**config.mk**
```make
export PLATFORM = asap7
export DESIGN_NAME = fpmul_share_ctrl
export DESIGN_NICKNAME = d
export VERILOG_FILES = /design/src/rtl/fp_pkg.sv /design/src/rtl/rr_arbiter.sv /design/src/rtl/fpmul_share_ctrl.sv
export SDC_FILE = /design/constraint.sdc
export NUM_CORES = 1
export LEC_CHECK = 0
export BUFFER_PORTS_ARGS = -buffer_cell BUFx4_ASAP7_75t_R
export CAP_MARGIN = 20
export CORE_AREA = 1.2 1.2 25.7 25.9
export CORNER = WC
export CTS_CLUSTER_DIAMETER = 8
export DETAILED_ROUTE_END_ITERATION = 10
export DIE_AREA = 0 0 26.9 27.1
export MAX_ROUTING_LAYER = M5
export PLACE_DENSITY_LB_ADDON = 0.12
export SLEW_MARGIN = 10
export SYNTH_ARGS = -nofsm -noshare
export SYNTH_HDL_FRONTEND = slang
export SYNTH_HIERARCHICAL = 1
export SYNTH_MINIMUM_KEEP_SIZE = 0
export SYNTH_SLANG_ARGS = --single-unit
```
**constraint.sdc**
```tcl
# times in ps, capacitances in fF
create_clock -name clk -period 1060 [get_ports clk]
set_input_delay 106 -clock clk [delete_from_list [all_inputs] [get_ports clk]]
set_output_delay 106 -clock clk [all_outputs]
set_load 0.5 [all_outputs]
```
**src/rtl/fp_pkg.sv**
```systemverilog
// Shared double-precision constants and a width helper for the multiplier-sharing logic.
package fp_pkg;

  localparam int unsigned FP_W = 64;
  localparam logic [FP_W-1:0] FP_ONE = 64'h3FF0_0000_0000_0000;

  // Index width for a set of n items; never below one bit.
  function automatic int unsigned tag_w(input int unsigned n);
    return (n > 1) ? $clog2(n) : 1;
  endfunction

endpackage

```
**src/rtl/rr_arbiter.sv**
```systemverilog
// Combinational round-robin arbiter: first requester at or after ptr wins.
module rr_arbiter
  import fp_pkg::*;
#(
  parameter int unsigned N  = 4,
  parameter int unsigned PW = tag_w(N)
) (
  input  logic [N-1:0]  req,
  input  logic [PW-1:0] ptr,
  input  logic          en,
  output logic [N-1:0]  gnt,
  output logic [PW-1:0] next_ptr
);

  logic [PW-1:0] idx;
  logic          found;

  always_comb begin
    gnt      = '0;
    next_ptr = ptr;
    found    = 1'b0;
    idx      = '0;
    for (int unsigned k = 0; k < N; k++) begin
      idx = PW'((32'(ptr) + k) % N);
      if (en && !found && req[idx]) begin
        found    = 1'b1;
        gnt[idx] = 1'b1;
        next_ptr = PW'((32'(idx) + 1) % N);
      end
    end
  end

endmodule

```
**src/rtl/fpmul_share_ctrl.sv**
```systemverilog
// Shares one AXI-stream double multiplier among N_REQ requesters.
// Round-robin issue through a single slot; results are routed back in issue order via a tag FIFO.
module fpmul_share_ctrl
  import fp_pkg::*;
#(
  parameter int unsigned N_REQ        = 4,
  parameter int unsigned DATA_W       = FP_W,
  parameter int unsigned MAX_INFLIGHT = 16
) (
  input  logic                    clk,
  input  logic                    rst_n,
  input  logic [N_REQ-1:0]        req,
  input  logic [N_REQ*DATA_W-1:0] req_a,
  input  logic [N_REQ*DATA_W-1:0] req_b,
  output logic [N_REQ-1:0]        gnt,
  output logic [N_REQ-1:0]        res_vld,
  output logic [DATA_W-1:0]       res_data,
  output logic                    mul_a_tvalid,
  output logic                    mul_b_tvalid,
  output logic [DATA_W-1:0]       mul_a_tdata,
  output logic [DATA_W-1:0]       mul_b_tdata,
  input  logic                    mul_a_tready,
  input  logic                    mul_b_tready,
  input  logic                    mul_res_tvalid,
  input  logic [DATA_W-1:0]       mul_res_tdata,
  output logic                    mul_res_tready,
  output logic                    busy,
  output logic                    err_orphan
);

  localparam int unsigned TAG_W = tag_w(N_REQ);
  localparam int unsigned PTR_W = tag_w(MAX_INFLIGHT);
  localparam int unsigned CNT_W = $clog2(MAX_INFLIGHT + 1);

  logic                slot_v_q, slot_v_d;
  logic [DATA_W-1:0]   slot_a_q, slot_a_d, slot_b_q, slot_b_d;
  logic [CNT_W-1:0]    credits_q, credits_d;
  logic [TAG_W-1:0]    rr_ptr_q, rr_ptr_d;
  logic [PTR_W-1:0]    wr_ptr_q, wr_ptr_d, rd_ptr_q, rd_ptr_d;
  logic [CNT_W-1:0]    cnt_q, cnt_d;
  logic [TAG_W-1:0]    fifo_mem_q [MAX_INFLIGHT];
  logic [N_REQ-1:0]    res_vld_q, res_vld_d;
  logic [DATA_W-1:0]   res_data_q, res_data_d;
  logic                err_q, err_d;

  logic                accept, load, pop, arb_en;
  logic [N_REQ-1:0]    arb_gnt;
  logic [TAG_W-1:0]    arb_next, win_tag;
  logic [DATA_W-1:0]   win_a, win_b;

  assign accept = slot_v_q & mul_a_tready & mul_b_tready;
  // Grants are suppressed while reset is held so gnt reads zero in reset.
  assign arb_en = rst_n & (credits_q != '0) & (~slot_v_q | accept);
  assign load   = |arb_gnt;
  assign pop    = mul_res_tvalid & (cnt_q != '0);

  rr_arbiter #(.N(N_REQ), .PW(TAG_W)) u_arb (
    .req      (req),
    .ptr      (rr_ptr_q),
    .en       (arb_en),
    .gnt      (arb_gnt),
    .next_ptr (arb_next)
  );

  // Encode the one-hot grant into a tag and select the winner's operands.
  always_comb begin
    win_tag = '0;
    win_a   = '0;
    win_b   = '0;
    for (int unsigned i = 0; i < N_REQ; i++) begin
      if (arb_gnt[i]) begin
        win_tag = TAG_W'(i);
        win_a   = req_a[i*DATA_W +: DATA_W];
        win_b   = req_b[i*DATA_W +: DATA_W];
      end
    end
  end

  always_comb begin
    slot_v_d   = slot_v_q;
    slot_a_d   = slot_a_q;
    slot_b_d   = slot_b_q;
    credits_d  = credits_q;
    cnt_d      = cnt_q;
    rr_ptr_d   = rr_ptr_q;
    wr_ptr_d   = wr_ptr_q + PTR_W'(load);
    rd_ptr_d   = rd_ptr_q + PTR_W'(pop);
    res_vld_d  = '0;
    res_data_d = res_data_q;
    err_d      = err_q | (mul_res_tvalid & (cnt_q == '0));

    if (load) begin
      slot_v_d = 1'b1;
      slot_a_d = win_a;
      slot_b_d = win_b;
      rr_ptr_d = arb_next;
    end else if (accept) begin
      slot_v_d = 1'b0;
    end

    // Credits and FIFO occupancy move in opposite directions on push/pop.
    case ({load, pop})
      2'b10: begin
        credits_d = credits_q - CNT_W'(1);
        cnt_d     = cnt_q + CNT_W'(1);
      end
      2'b01: begin
        credits_d = credits_q + CNT_W'(1);
        cnt_d     = cnt_q - CNT_W'(1);
      end
      default: ;
    endcase

    if (pop) begin
      res_vld_d[fifo_mem_q[rd_ptr_q]] = 1'b1;
      res_data_d                      = mul_res_tdata;
    end
  end

  always_ff @(posedge clk or negedge rst_n) begin
    if (!rst_n) begin
      slot_v_q   <= 1'b0;
      slot_a_q   <= '0;
      slot_b_q   <= '0;
      credits_q  <= CNT_W'(MAX_INFLIGHT);
      cnt_q      <= '0;
      rr_ptr_q   <= '0;
      wr_ptr_q   <= '0;
      rd_ptr_q   <= '0;
      res_vld_q  <= '0;
      res_data_q <= '0;
      err_q      <= 1'b0;
    end else begin
      slot_v_q   <= slot_v_d;
      slot_a_q   <= slot_a_d;
      slot_b_q   <= slot_b_d;
      credits_q  <= credits_d;
      cnt_q      <= cnt_d;
      rr_ptr_q   <= rr_ptr_d;
      wr_ptr_q   <= wr_ptr_d;
      rd_ptr_q   <= rd_ptr_d;
      res_vld_q  <= res_vld_d;
      res_data_q <= res_data_d;
      err_q      <= err_d;
    end
  end

  // Tag storage needs no reset: occupancy is tracked by the pointers and count.
  always_ff @(posedge clk) begin
    if (load) fifo_mem_q[wr_ptr_q] <= win_tag;
  end

  assign gnt            = arb_gnt;
  assign res_vld        = res_vld_q;
  assign res_data       = res_data_q;
  assign mul_a_tvalid   = slot_v_q;
  assign mul_b_tvalid   = slot_v_q;
  assign mul_a_tdata    = slot_a_q;
  assign mul_b_tdata    = slot_b_q;
  assign mul_res_tready = 1'b1;
  assign busy           = (credits_q != CNT_W'(MAX_INFLIGHT)) | slot_v_q;
  assign err_orphan     = err_q;

endmodule

```
==> results of run 1 <==
## area by class of cell
type                    count  area share [%]
well taps                 180           1.749
multi-input cells         770           29.58
inverters                 235           3.444
repair buffers            817           27.75
flip-flops and latches    250           30.64
clock buffers              30           2.895
clock inverters            13          0.7481
tie cells                 219           3.191
## worst register-to-register path, delay by kind of cell (launching register included)
kind | cells | stage delay [ps]
compound gates | 4 | 196
simple gates | 6 | 306
buf+inv | 3 | 195
xor+xnor | 1 | 44
fa+ha+maj | 2 | 115
flops | 1 | 85
## sequential cells by signal, summed over array words and instances (netlist names)
name	cells
cnt_q	5
credits_q	5
err_orphan	1
fifo_mem_q	32
mul_a_tdata	64
mul_a_tvalid	1
mul_b_tdata	64
rd_ptr_q	4
res_data	64
res_vld	4
rr_ptr_q	2
wr_ptr_q	4
## final timing paths
check / slack (ps) / to
max: 86 / cnt_q[3]$_DFFE_PN0P_
min: 16 / mul_b_tdata[6]$_DFFE_PN0P_
max reg2reg: 86 / cnt_q[3]$_DFFE_PN0P_
min reg2reg: 78 / fifo_mem_q[6][1]$_DFFE_PP_
max in group asynchronous: 716 / res_data[60]$_DFFE_PN0P_
min in group asynchronous: 20 / mul_b_tdata[16]$_DFFE_PN0P_
## power groups by stage
stage / Clock [W] / Sequential, W / Combinational, W
6_report: 0.000243 / 0.000408 / 0.000906
3_5_place_dp: 0 / 0.000413 / 0.000906
3_3_place_gp: 0 / 0.000412 / 0.000901
5_1_grt: 0.000253 / 0.000413 / 0.000950
4_1_cts: 0.000246 / 0.000409 / 0.000910
2_1_floorplan: 0 / 0.000407 / 0.000651
## layer usage
metal / wire (um) / vias to the layer above / part of all wire (%)
M1: - / 6582 / -
M2: 2514 / 9923 / 30
M3: 3445 / 2024 / 41
M4: 1591 / 537 / 19
M5: 817 / 0 / 9.8
M6: 0 / 0 / 0
M7: 0 / - / 0
## metrics by stage
step | hold WS (ps) | setup WS (ps) | area [um2] | utilization [%]
2_1_floorplan | 63.16 | 196.0 | 209.5 | -
4_1_cts | 7.940 | 96.19 | 300.1 | 50.60
5_1_grt | 6.592 | 48.05 | 300.1 | 50.60
3_5_place_dp | 77.55 | 104.9 | 289.0 | 48.72
6_report | 16.47 | 86.48 | 300.1 | 50.60
3_3_place_gp | 77.30 | 114.3 | 289.0 | 48.72
## timing repair
action                                  in CTS  in global routing
hold endpoints to repair                    45                  0
hold buffers                                 3                  0
endpoints found under the setup margin       0                  0
setup buffers                                0                  0
## cells by family (layout without fill, tap and decap cells)
logic type               Yosys count  count (layout)  synth area share, %
flip-flops                       250             250                46.00
AND/OR/NAND/NOR                  197             197                9.029
buffers and inverters            349            1095                9.568
other                              1             219              0.02188
AO/OA/AOI/OAI                    552             552                33.58
adder cells (fa/ha/maj)            4               4               0.4084
XOR/XNOR                          17              17                1.386
## placed cells by master (no fill, tap or decap), drive strengths merged
cell       netlist  final
BUF            114    847
AND3            20     20
NAND3            2      2
AO32             4      4
AO221          258    258
AO22             4      4
XNOR2           17     17
AOI211           2      2
AND4             3      3
DFFASRHQN      218    218
AOI21           24     24
AO21            94     94
NAND2           43     43
OA21           155    155
OR2              4      4
OR3             13     13
OA22             2      2
NOR2            15     15
TIEHI            1    219
OAI21            1      1
AND2            93     93
AND5             2      2
FA               4      4
CKINVDC          0      4
OR5              2      2
DFFHQN          32     32
INV            235    244
OA211            8      8
==> flow_summary_export.csv, run 1 <==
group,metric,value,unit
status,status,"finished clean",
cells_and_area,regArea,91.97,um2
yosys,ys_ff_latch,250,
critical_path,crit_start,"rr_ptr_q[1]$_DFFE_PN0P_",
yosys,synth_top_flop_cell,"DFFASRHQNx1",
timing,worstMarginPinSlew,260.5,ps
place,globalplace.congestion,0.6989,
critical_path,path_cells,"INVx1 -> INVx1 -> AOI211x1 -> AO21x1 -> AND5x1 -> AND2x2 -> OA22x2 -> NOR2x2 -> AND3x2 -> AND2x2 -> FAx1 -> INVx1 -> FAx1 -> NOR2x1 -> AO21x1 -> XNOR2x2",
cells_and_area,multi_input_area,88.78,um2
die,num_io_pins,790,
critical_path,cpPeakStageDelay,85,ps
yosys,synth_most_common_cell,"AO221x1",
power,ir_drop,0.001389,V
routing,wl_per_cell,3.329,um
timing,max_freq,1.027,GHz
yosys,ys_seq_area_share,46.00,%
timing,max_slew_margin,18.59,%
place,place.detailed.hpwl,6.620,mm
clock_network,numClockSinks,250,
grt,grt_max_degree,78,
critical_path,required,1163,ps
critical_path,worst-r2r-cell-count,16,
critical_path,path_buf_inv,3,
die,dieWidth,26.90,um
timing,clock_skew,16.38,ps
power,pwr-share-comb,58.2,%
grt,use_m2,26.04,%
yosys,yosys.area.top_type_share,41.34,%
critical_path,path_depth,16,
timing,min_period,973.5,ps
cells_and_area,fin_nets,2906,
routing,drt_wl_total,8.369,mm
cells_and_area,syn2layout_area_growth,50.13,%
die,core_area,593.1,um2
yosys,netlist_top_cells_count,"258 x AO221x1, 234 x INVx1, 218 x DFFASRHQNx1",
grt,m3_usage,23.48,%
yosys,syn-cell-area,199.9,um2
critical_path,crit_arrival,1076,ps
timing,setup_viol,0,
cells_and_area,antenna_cells,0,
grt,busiest_layer,"M2",
flow_run,maxCapViolCount,0,
clock_network,clock_latency,136,ps
clock_network,cts_buffers,24,
critical_path,timing.rr.start,"rr_ptr_q[1]$_DFFE_PN0P_",
power,sw_frac_of_total,34.78,%
grt,grt_overflow_total,0,
min_path,hold_path.class,"in2reg",
place,place_inst,2468,
power,switchingPower,0.0005417,W
timing,hold_violations,0,
critical_path,cpMaxStageDelayCell,"DFFASRHQNx1",
timing,tns,0,ps
clock_network,htreeDepth,1,
yosys,async_flop_share,87.20,%
critical_path,end_kind,"flip-flop",
min_path,hold_depth,2,
yosys,syn_inst,1370,
timing,rsz0062_at_grt,"false",
clock_network,cts.repair.resized,0,
clock_network,cts_tree,"built",
critical_path,criticalPathCategory,"reg2reg",
routing,postRouteAntennaNets,0,
grt,grt_pass1_vias,17050,
timing,min_period_over_period,91.84,%
clock_network,path_clk_slew,22,ps
yosys,syn_avg_cell_area,0.1459,um2
grt,m4_usage,9.171,%
critical_path,critPathTopFamily,"simple AND/OR/NAND/NOR gates",
cells_and_area,final_cells,2514,
routing,firstDrtPassIters,5,
cells_and_area,fillers,3004,
yosys,ys_warn_count,33,
critical_path,crit_top_cell,"INVx1",
power,internal_power,0.001013,W
power,power.share.sequential,26.2,%
die,die-area,729.0,um2
timing,drv_slew,0,
yosys,yosys.area.top_type,"DFFASRHQNx1",
critical_path,start_kind,"flip-flop",
routing,viasPerCell,7.584,
grt,grt_pass1_wl,11.62,mm
power,power_density,5189,mW/mm2
routing,via_count,19070,
power,fin_total_pwr,0.001558,W
routing,drc,0,
yosys,synth.top_cells.by_area,"DFFASRHQNx1 41%, AO221x1 19%, OA21x2 7.9%, INVx1 5.1%, DFFHQNx1 4.7%",
clock_network,clock_path_buffers,3,
power,power_frac_clock,15.6,%
place,port_buffers,788,
cells_and_area,layout-drive-gt1-share,49.10,%
critical_path,path_max_fanout,14,
grt,track_usage,17.11,%
min_path,worstHoldStart,"req_b[6]",
die,fp-row-count,90,
clock_network,root_buffer,"BUFx8",
yosys,ys_types,39,
die,start_util,33.71,%
power,p_leak,3191,nW
routing,first_iter_violations,842,
die,fp.dieH,27.10,um
Power figures use the tool's default switching activity.
==> run 2, diff against run 1 <==
Settings changed: CORE_AREA 1.2 1.2 25.7 25.9 to 1.2 1.2 26.1 26.3, DIE_AREA 0 0 26.9 27.1 to 0 0 27.3 27.5.
Clock period 1060 ps to 850 ps, I/O delays scaled along.
==> run 2 against run 1 <==
Global-route usage shrank 0.27 points. Critical path depth rose by 1. Clock skew rose by 0.91 ps. Sequential share of layout area decreased by 1.3 points. Combinational power grew 28%. Register-to-register slack lost 55 ps. Largest power group unchanged.
==> flow_summary_export.csv, run 2 (synthesis results as in run 1) <==
group,metric,value,unit
status,status,"finished clean",
timing,worstMarginPinSlew,286.4,ps
clock_network,root_buffer,"BUFx8",
place,place.detailed.hpwl,6.683,mm
routing,drc,0,
timing,clock_skew,17.29,ps
routing,wl_m3,3.690,mm
routing,firstDrtPassIters,5,
critical_path,cpPeakStageDelay,86,ps
timing,max_freq,1.221,GHz
clock_network,htreeDepth,1,
grt,track_usage,16.84,%
routing,wl_per_cell,3.192,um
cells_and_area,fin_nets,3054,
cells_and_area,regArea,91.97,um2
routing,m4WireLength,1.401,mm
place,globalplace.congestion,0.6877,
critical_path,criticalPathCategory,"reg2reg",
timing,setup_viol,0,
routing,postRouteAntennaNets,0,
die,fp-row-count,92,
clock_network,clock_path_buffers,3,
cells_and_area,final_cell_mix,"787 x BUFx4, 258 x AO221x1, 232 x INVx1, 219 x TIEHIx1, 218 x DFFASRHQNx1",
place,port_buffers,788,
critical_path,end_kind,"flip-flop",
routing,drt_wl_total,8.517,mm
cells_and_area,post-route-util,50.79,%
timing,tns,0,ps
die,fp.dieH,27.50,um
critical_path,required,956,ps
cells_and_area,multi_input_area,88.84,um2
timing,min_period,818.7,ps
routing,viasPerCell,7.468,
cells_and_area,antenna_cells,0,
clock_network,numClockSinks,250,
power,p_leak,3370,nW
die,dieWidth,27.30,um
grt,grt_pass1_vias,17820,
die,die-area,750.8,um2
critical_path,crit_arrival,925,ps
critical_path,reg2reg_to,"cnt_q[3]$_DFFE_PN0P_",
power,power_density,6315,mW/mm2
min_path,hold_path.class,"in2reg",
cells_and_area,layout-drive-gt1-share,52.21,%
routing,first_iter_violations,893,
cells_and_area,syn2layout_area_growth,56.75,%
critical_path,start_kind,"flip-flop",
critical_path,cpMaxStageDelayCell,"DFFASRHQNx1",
die,start_util,32.40,%
timing,hold_violations,0,
power,ir_drop,0.003959,V
clock_network,clock_latency,139,ps
critical_path,path_max_fanout,13,
grt,grt_overflow_total,0,
min_path,worstHoldStart,"mul_res_tdata[53]",
timing,max_slew_margin,10.51,%
cells_and_area,fillers,3149,
routing,m2_length,2.742,mm
flow_run,maxCapViolCount,0,
die,num_io_pins,790,
critical_path,path_cells,"INVx1 -> BUFx3 -> AND2x2 -> AOI211x1 -> AO21x1 -> OR3x1 -> OA211x2 -> AOI21x1 -> NOR2x2 -> AND3x2 -> AND2x4 -> FAx1 -> INVx1 -> FAx1 -> NOR2x1 -> AO21x1 -> XNOR2x2",
clock_network,cts_buffers,25,
timing,min_period_over_period,96.32,%
grt,grt_pass1_wl,11.81,mm
min_path,hold_depth,3,
routing,via_count,19930,
clock_network,cts_tree,"built",
critical_path,worst-r2r-cell-count,17,
cells_and_area,final_common_cell,"BUFx4",
min_path,min_to,"res_data[53]$_DFFE_PN0P_",
clock_network,path_clk_slew,22,ps
die,core_area,617.0,um2
timing,drv_slew,0,
grt,grt_max_degree,103,
critical_path,timing.rr.start,"rr_ptr_q[0]$_DFFE_PN0P_",
critical_path,ff2ff_setup_slack,31,ps
## run 2: cell types whose count changed in the layout (fill, tap and decap cells not counted), moves of 2 or more
| cell | change |
|---|---|
| INVx5 | -2 |
| BUFx3 | +3 |
| BUFx2 | +140 |
| BUFx6f | +7 |
| CKINVDCx5p33 | +3 |
| INVx6 | -3 |
| BUFx10 | +3 |
| BUFx5 | -4 |
## run 2: where the power goes
group / switching, W / internal [W]
Sequential: 0.0000508 / 0.000458
Clock: 0.000132 / 0.000176
Combinational: 0.000511 / 0.000648
## run 2: through the flow
step                      std cells  power (W)  hold slack (ps)  instance area, um2  setup WS (ps)
after CTS                      2663   0.001974            2.291               312.5          1.486
after global placement         2484   0.001648            77.33               290.4          24.59
after global routing           2668   0.002051            2.494               313.4        -0.9939
final                          2668   0.001979            12.95               313.4          31.26
after detailed placement       2484   0.001653            77.83               290.4          16.96
after floorplan                1588   0.001320            42.16               209.5          2.727
## run 2: repair_timing
item / 4_1_cts / 5_1_grt
endpoints found under the hold margin: 150 / 0
gates resized for setup: 4 / 7
hold buffers: 133 / 0
endpoints found under the setup margin: 1 / 97
pin swaps: 0 / 3
setup buffers: 0 / 4
## run 2: layout make-up
type	instances	share of cell area, %
sequential	250	29.35
clock inverter	15	1.238
tie	219	3.057
timing repair buffer	964	30.28
clock buffer	31	2.708
inverter	235	3.303
tap	184	1.712
multi-input combinational	770	28.35
## run 2: worst max path at each step
stage,start,endpoint,slack [ps],depth (start not counted)
2_1_floorplan,credits_q[1]$_DFFE_PN0P_,cnt_q[3]$_DFFE_PN0P_,3,19
3_3_place_gp,mul_a_tready,rr_ptr_q[1]$_DFFE_PN0P_,25,14
3_5_place_dp,mul_a_tready,rr_ptr_q[1]$_DFFE_PN0P_,17,14
4_1_cts,credits_q[1]$_DFFE_PN0P_,gnt[2],1,11
5_1_grt,credits_q[0]$_DFFE_PN0P_,mul_b_tdata[23]$_DFFE_PN0P_,-1,15
6_report,rr_ptr_q[0]$_DFFE_PN0P_,cnt_q[3]$_DFFE_PN0P_,31,17
## run 2: worst max-delay path, delay by kind of cell (launching register included)
kind / cells / cell delay [ps]
XOR/XNOR: 1 / 44
AND/OR/NAND/NOR: 6 / 240
buffers and inverters: 3 / 106
AO/OA/AOI/OAI: 5 / 212
flip-flops: 1 / 86
adder cells (fa/ha/maj): 2 / 100
## run 2: per-layer routing
metal / vias to the layer above / GRT usage, % / share of wire (%)
M4: 516 / 6.267 / 16
M5: 0 / 5.722 / 8.0
M1: 6881 / - / -
M3: 2074 / 24.06 / 43
M2: 10450 / 28.03 / 32
M6: 0 / - / 0
M7: - / - / 0
==> run 3, diff against run 2 <==
Settings changed: CTS_BUF_LIST from default to BUFx2_ASAP7_75t_R, TNS_END_PERCENT from default to 30.
==> run 3 against run 2 <==
Worst hold slack improved by 8.4 ps. Cell count increased by 21%. Clock power decreased by 42%. Global-route usage up 0.71 points. Register-to-register slack worse by 6 ps.
==> flow_summary_export.csv, run 3 (synthesis results as in run 1) <==
group,metric,value,unit
clock_network,cts_buffers,48,
die,num_io_pins,790,
routing,firstDrtPassIters,5,
routing,first_iter_violations,928,
routing,viasPerCell,6.945,
clock_network,numClockSinks,250,
power,internal_power,0.001282,W
cells_and_area,regArea,91.97,um2
die,core_area,617.0,um2
die,dieWidth,27.30,um
clock_network,clock_path_buffers,3,
place,place_inst,2484,
power,p_leak,3752,nW
power,power_frac_clock,9.0,%
grt,grt_pass1_vias,19880,
critical_path,criticalPathCategory,"reg2reg",
flow_run,maxCapViolCount,0,
power,ir_drop,0.003911,V
critical_path,required,987,ps
cells_and_area,syn2layout_area_growth,73.04,%
cells_and_area,multi_input_area,88.91,um2
die,fp.dieH,27.50,um
power,power.share.sequential,25.4,%
timing,max_freq,1.213,GHz
cells_and_area,fin_nets,3602,
timing,max_slew_margin,6.480,%
timing,setup_ws,25.66,ps
die,fp-row-count,92,
power,sw_frac_of_total,35.56,%
place,pre_cts_ws,16.96,ps
timing,drv_slew,0,
power,fin_total_pwr,0.001995,W
clock_network,root_buffer,"BUFx2",
critical_path,timing.rr.start,"mul_a_tvalid$_DFFE_PN0P_",
die,die-area,750.8,um2
grt,track_usage,17.55,%
cells_and_area,final_common_cell,"BUFx4",
critical_path,worst-r2r-cell-count,13,
power,pwr-share-comb,65.5,%
min_path,worstHoldStart,"req_a[121]",
routing,wl_per_cell,2.780,um
die,start_util,32.40,%
clock_network,clock_latency,166,ps
grt,grt_pass1_wl,12.42,mm
grt,grt_overflow_total,0,
timing,worstMarginPinSlew,299.3,ps
critical_path,start_kind,"flip-flop",
critical_path,crit_arrival,961,ps
critical_path,end_kind,"flip-flop",
power,power_density,5768,mW/mm2
status,status,"finished clean",
routing,postRouteAntennaNets,0,
cells_and_area,final_cell_mix,"787 x BUFx4, 755 x BUFx2, 258 x AO221x1, 230 x INVx1, 219 x TIEHIx1",
place,place.detailed.hpwl,6.683,mm
cells_and_area,post-route-util,56.07,%
routing,drt_wl_total,8.990,mm
place,globalplace.congestion,0.6877,
timing,setup_viol,0,
timing,min_period_over_period,96.98,%
clock_network,htreeDepth,2,
cells_and_area,fillers,3163,
grt,grt_max_degree,103,
critical_path,path_max_fanout,102,
min_path,hold_path.class,"in2reg",
routing,drc,0,
timing,clock_skew,20.67,ps
place,port_buffers,788,
clock_network,cts_tree,"built",
routing,via_count,22460,
clock_network,path_clk_slew,43,ps
min_path,hold_depth,4,
cells_and_area,final_cells,3234,
critical_path,crit_start,"mul_a_tvalid$_DFFE_PN0P_",
power,switchingPower,0.0007095,W
cells_and_area,antenna_cells,0,
timing,min_period,824.3,ps
timing,hold_violations,0,
cells_and_area,layout-drive-gt1-share,61.18,%
run 3: cell types whose count changed in the layout (fill, tap and decap cells not counted), moves of 5 or more:
cell,delta
BUFx16f,-22
BUFx2,+601
BUFx8,-5
CKINVDCx5p33,-5
INVx2,+8
run 3: through the flow:
| step | cell area [um2] | hold WS [ps] | setup TNS (ps) |
|---|---|---|---|
| floorplan | 209.5 | 42.16 | 0 |
| global placement | 290.4 | 77.33 | 0 |
| detailed placement | 290.4 | 77.83 | 0 |
| CTS | 334.6 | -8.601 | 0 |
| global route | 345.9 | -0.7018 | -1.294 |
| finish | 345.9 | 21.37 | 0 |
run 3: layout make-up:
class / count / area share (%)
multi-input cells: 770 / 25.70
clock inverters: 9 / 0.1770
well taps: 184 / 1.551
inverters: 235 / 3.001
tie cells: 219 / 2.769
repair buffers: 1489 / 38.57
clock buffers: 78 / 1.644
flip-flops and latches: 250 / 26.59
run 3: path summary, 6_finish.rpt:
path | end | slack, ps
worst max-delay path | mul_a_tdata[61]$_DFFE_PN0P_ | 26
worst min-delay path | mul_a_tdata[57]$_DFFE_PN0P_ | 21
worst max register to register | mul_a_tdata[61]$_DFFE_PN0P_ | 26
worst min register to register | fifo_mem_q[9][1]$_DFFE_PP_ | 77
max in group asynchronous | mul_b_tdata[17]$_DFFE_PN0P_ | 470
min in group asynchronous | mul_b_tdata[9]$_DFFE_PN0P_ | 36
run 3: metal layers:
| layer | track usage [%] | vias up | part of all wire [%] | wire length, um |
|---|---|---|---|---|
| M7 | - | - | 0 | 0 |
| M6 | - | 0 | 0 | 0 |
| M5 | 6.117 | 0 | 7.7 | 691 |
| M4 | 6.736 | 589 | 18 | 1588 |
| M3 | 25.43 | 2422 | 45 | 4009 |
| M2 | 28.44 | 11450 | 30 | 2701 |
| M1 | - | 7996 | - | - |
run 3: critical path, stage by stage (launching register included):
cell	delay (ps)
DFFASRHQNx1	110
AO21x1	52
OA211x2	70
INVx2	24
OR5x1	45
NAND2x1	18
AO21x1	36
OA22x2	48
NOR2x2	17
AND3x2	57
BUFx6f	71
BUFx2	121
AO221x1	69
BUFx2	28
run 3: what timing repair did:
item | CTS | global route
gates resized for setup | 8 | 13
setup buffers | 2 | 2
endpoints found under the setup margin | 2 | 125
pin swaps | 0 | 3
endpoints found under the hold margin | 277 | 117
hold buffers | 515 | 143
run 3: power groups by stage:
| stage | sequential [W] | clock (W) | combinational, W |
|---|---|---|---|
| final | 0.000507 | 0.000180 | 0.00131 |
| after detailed placement | 0.000515 | 0 | 0.00114 |
| after CTS | 0.000507 | 0.000183 | 0.00126 |
| after floorplan | 0.000507 | 0 | 0.000813 |
| after global placement | 0.000515 | 0 | 0.00113 |
| after global routing | 0.000513 | 0.000195 | 0.00136 |
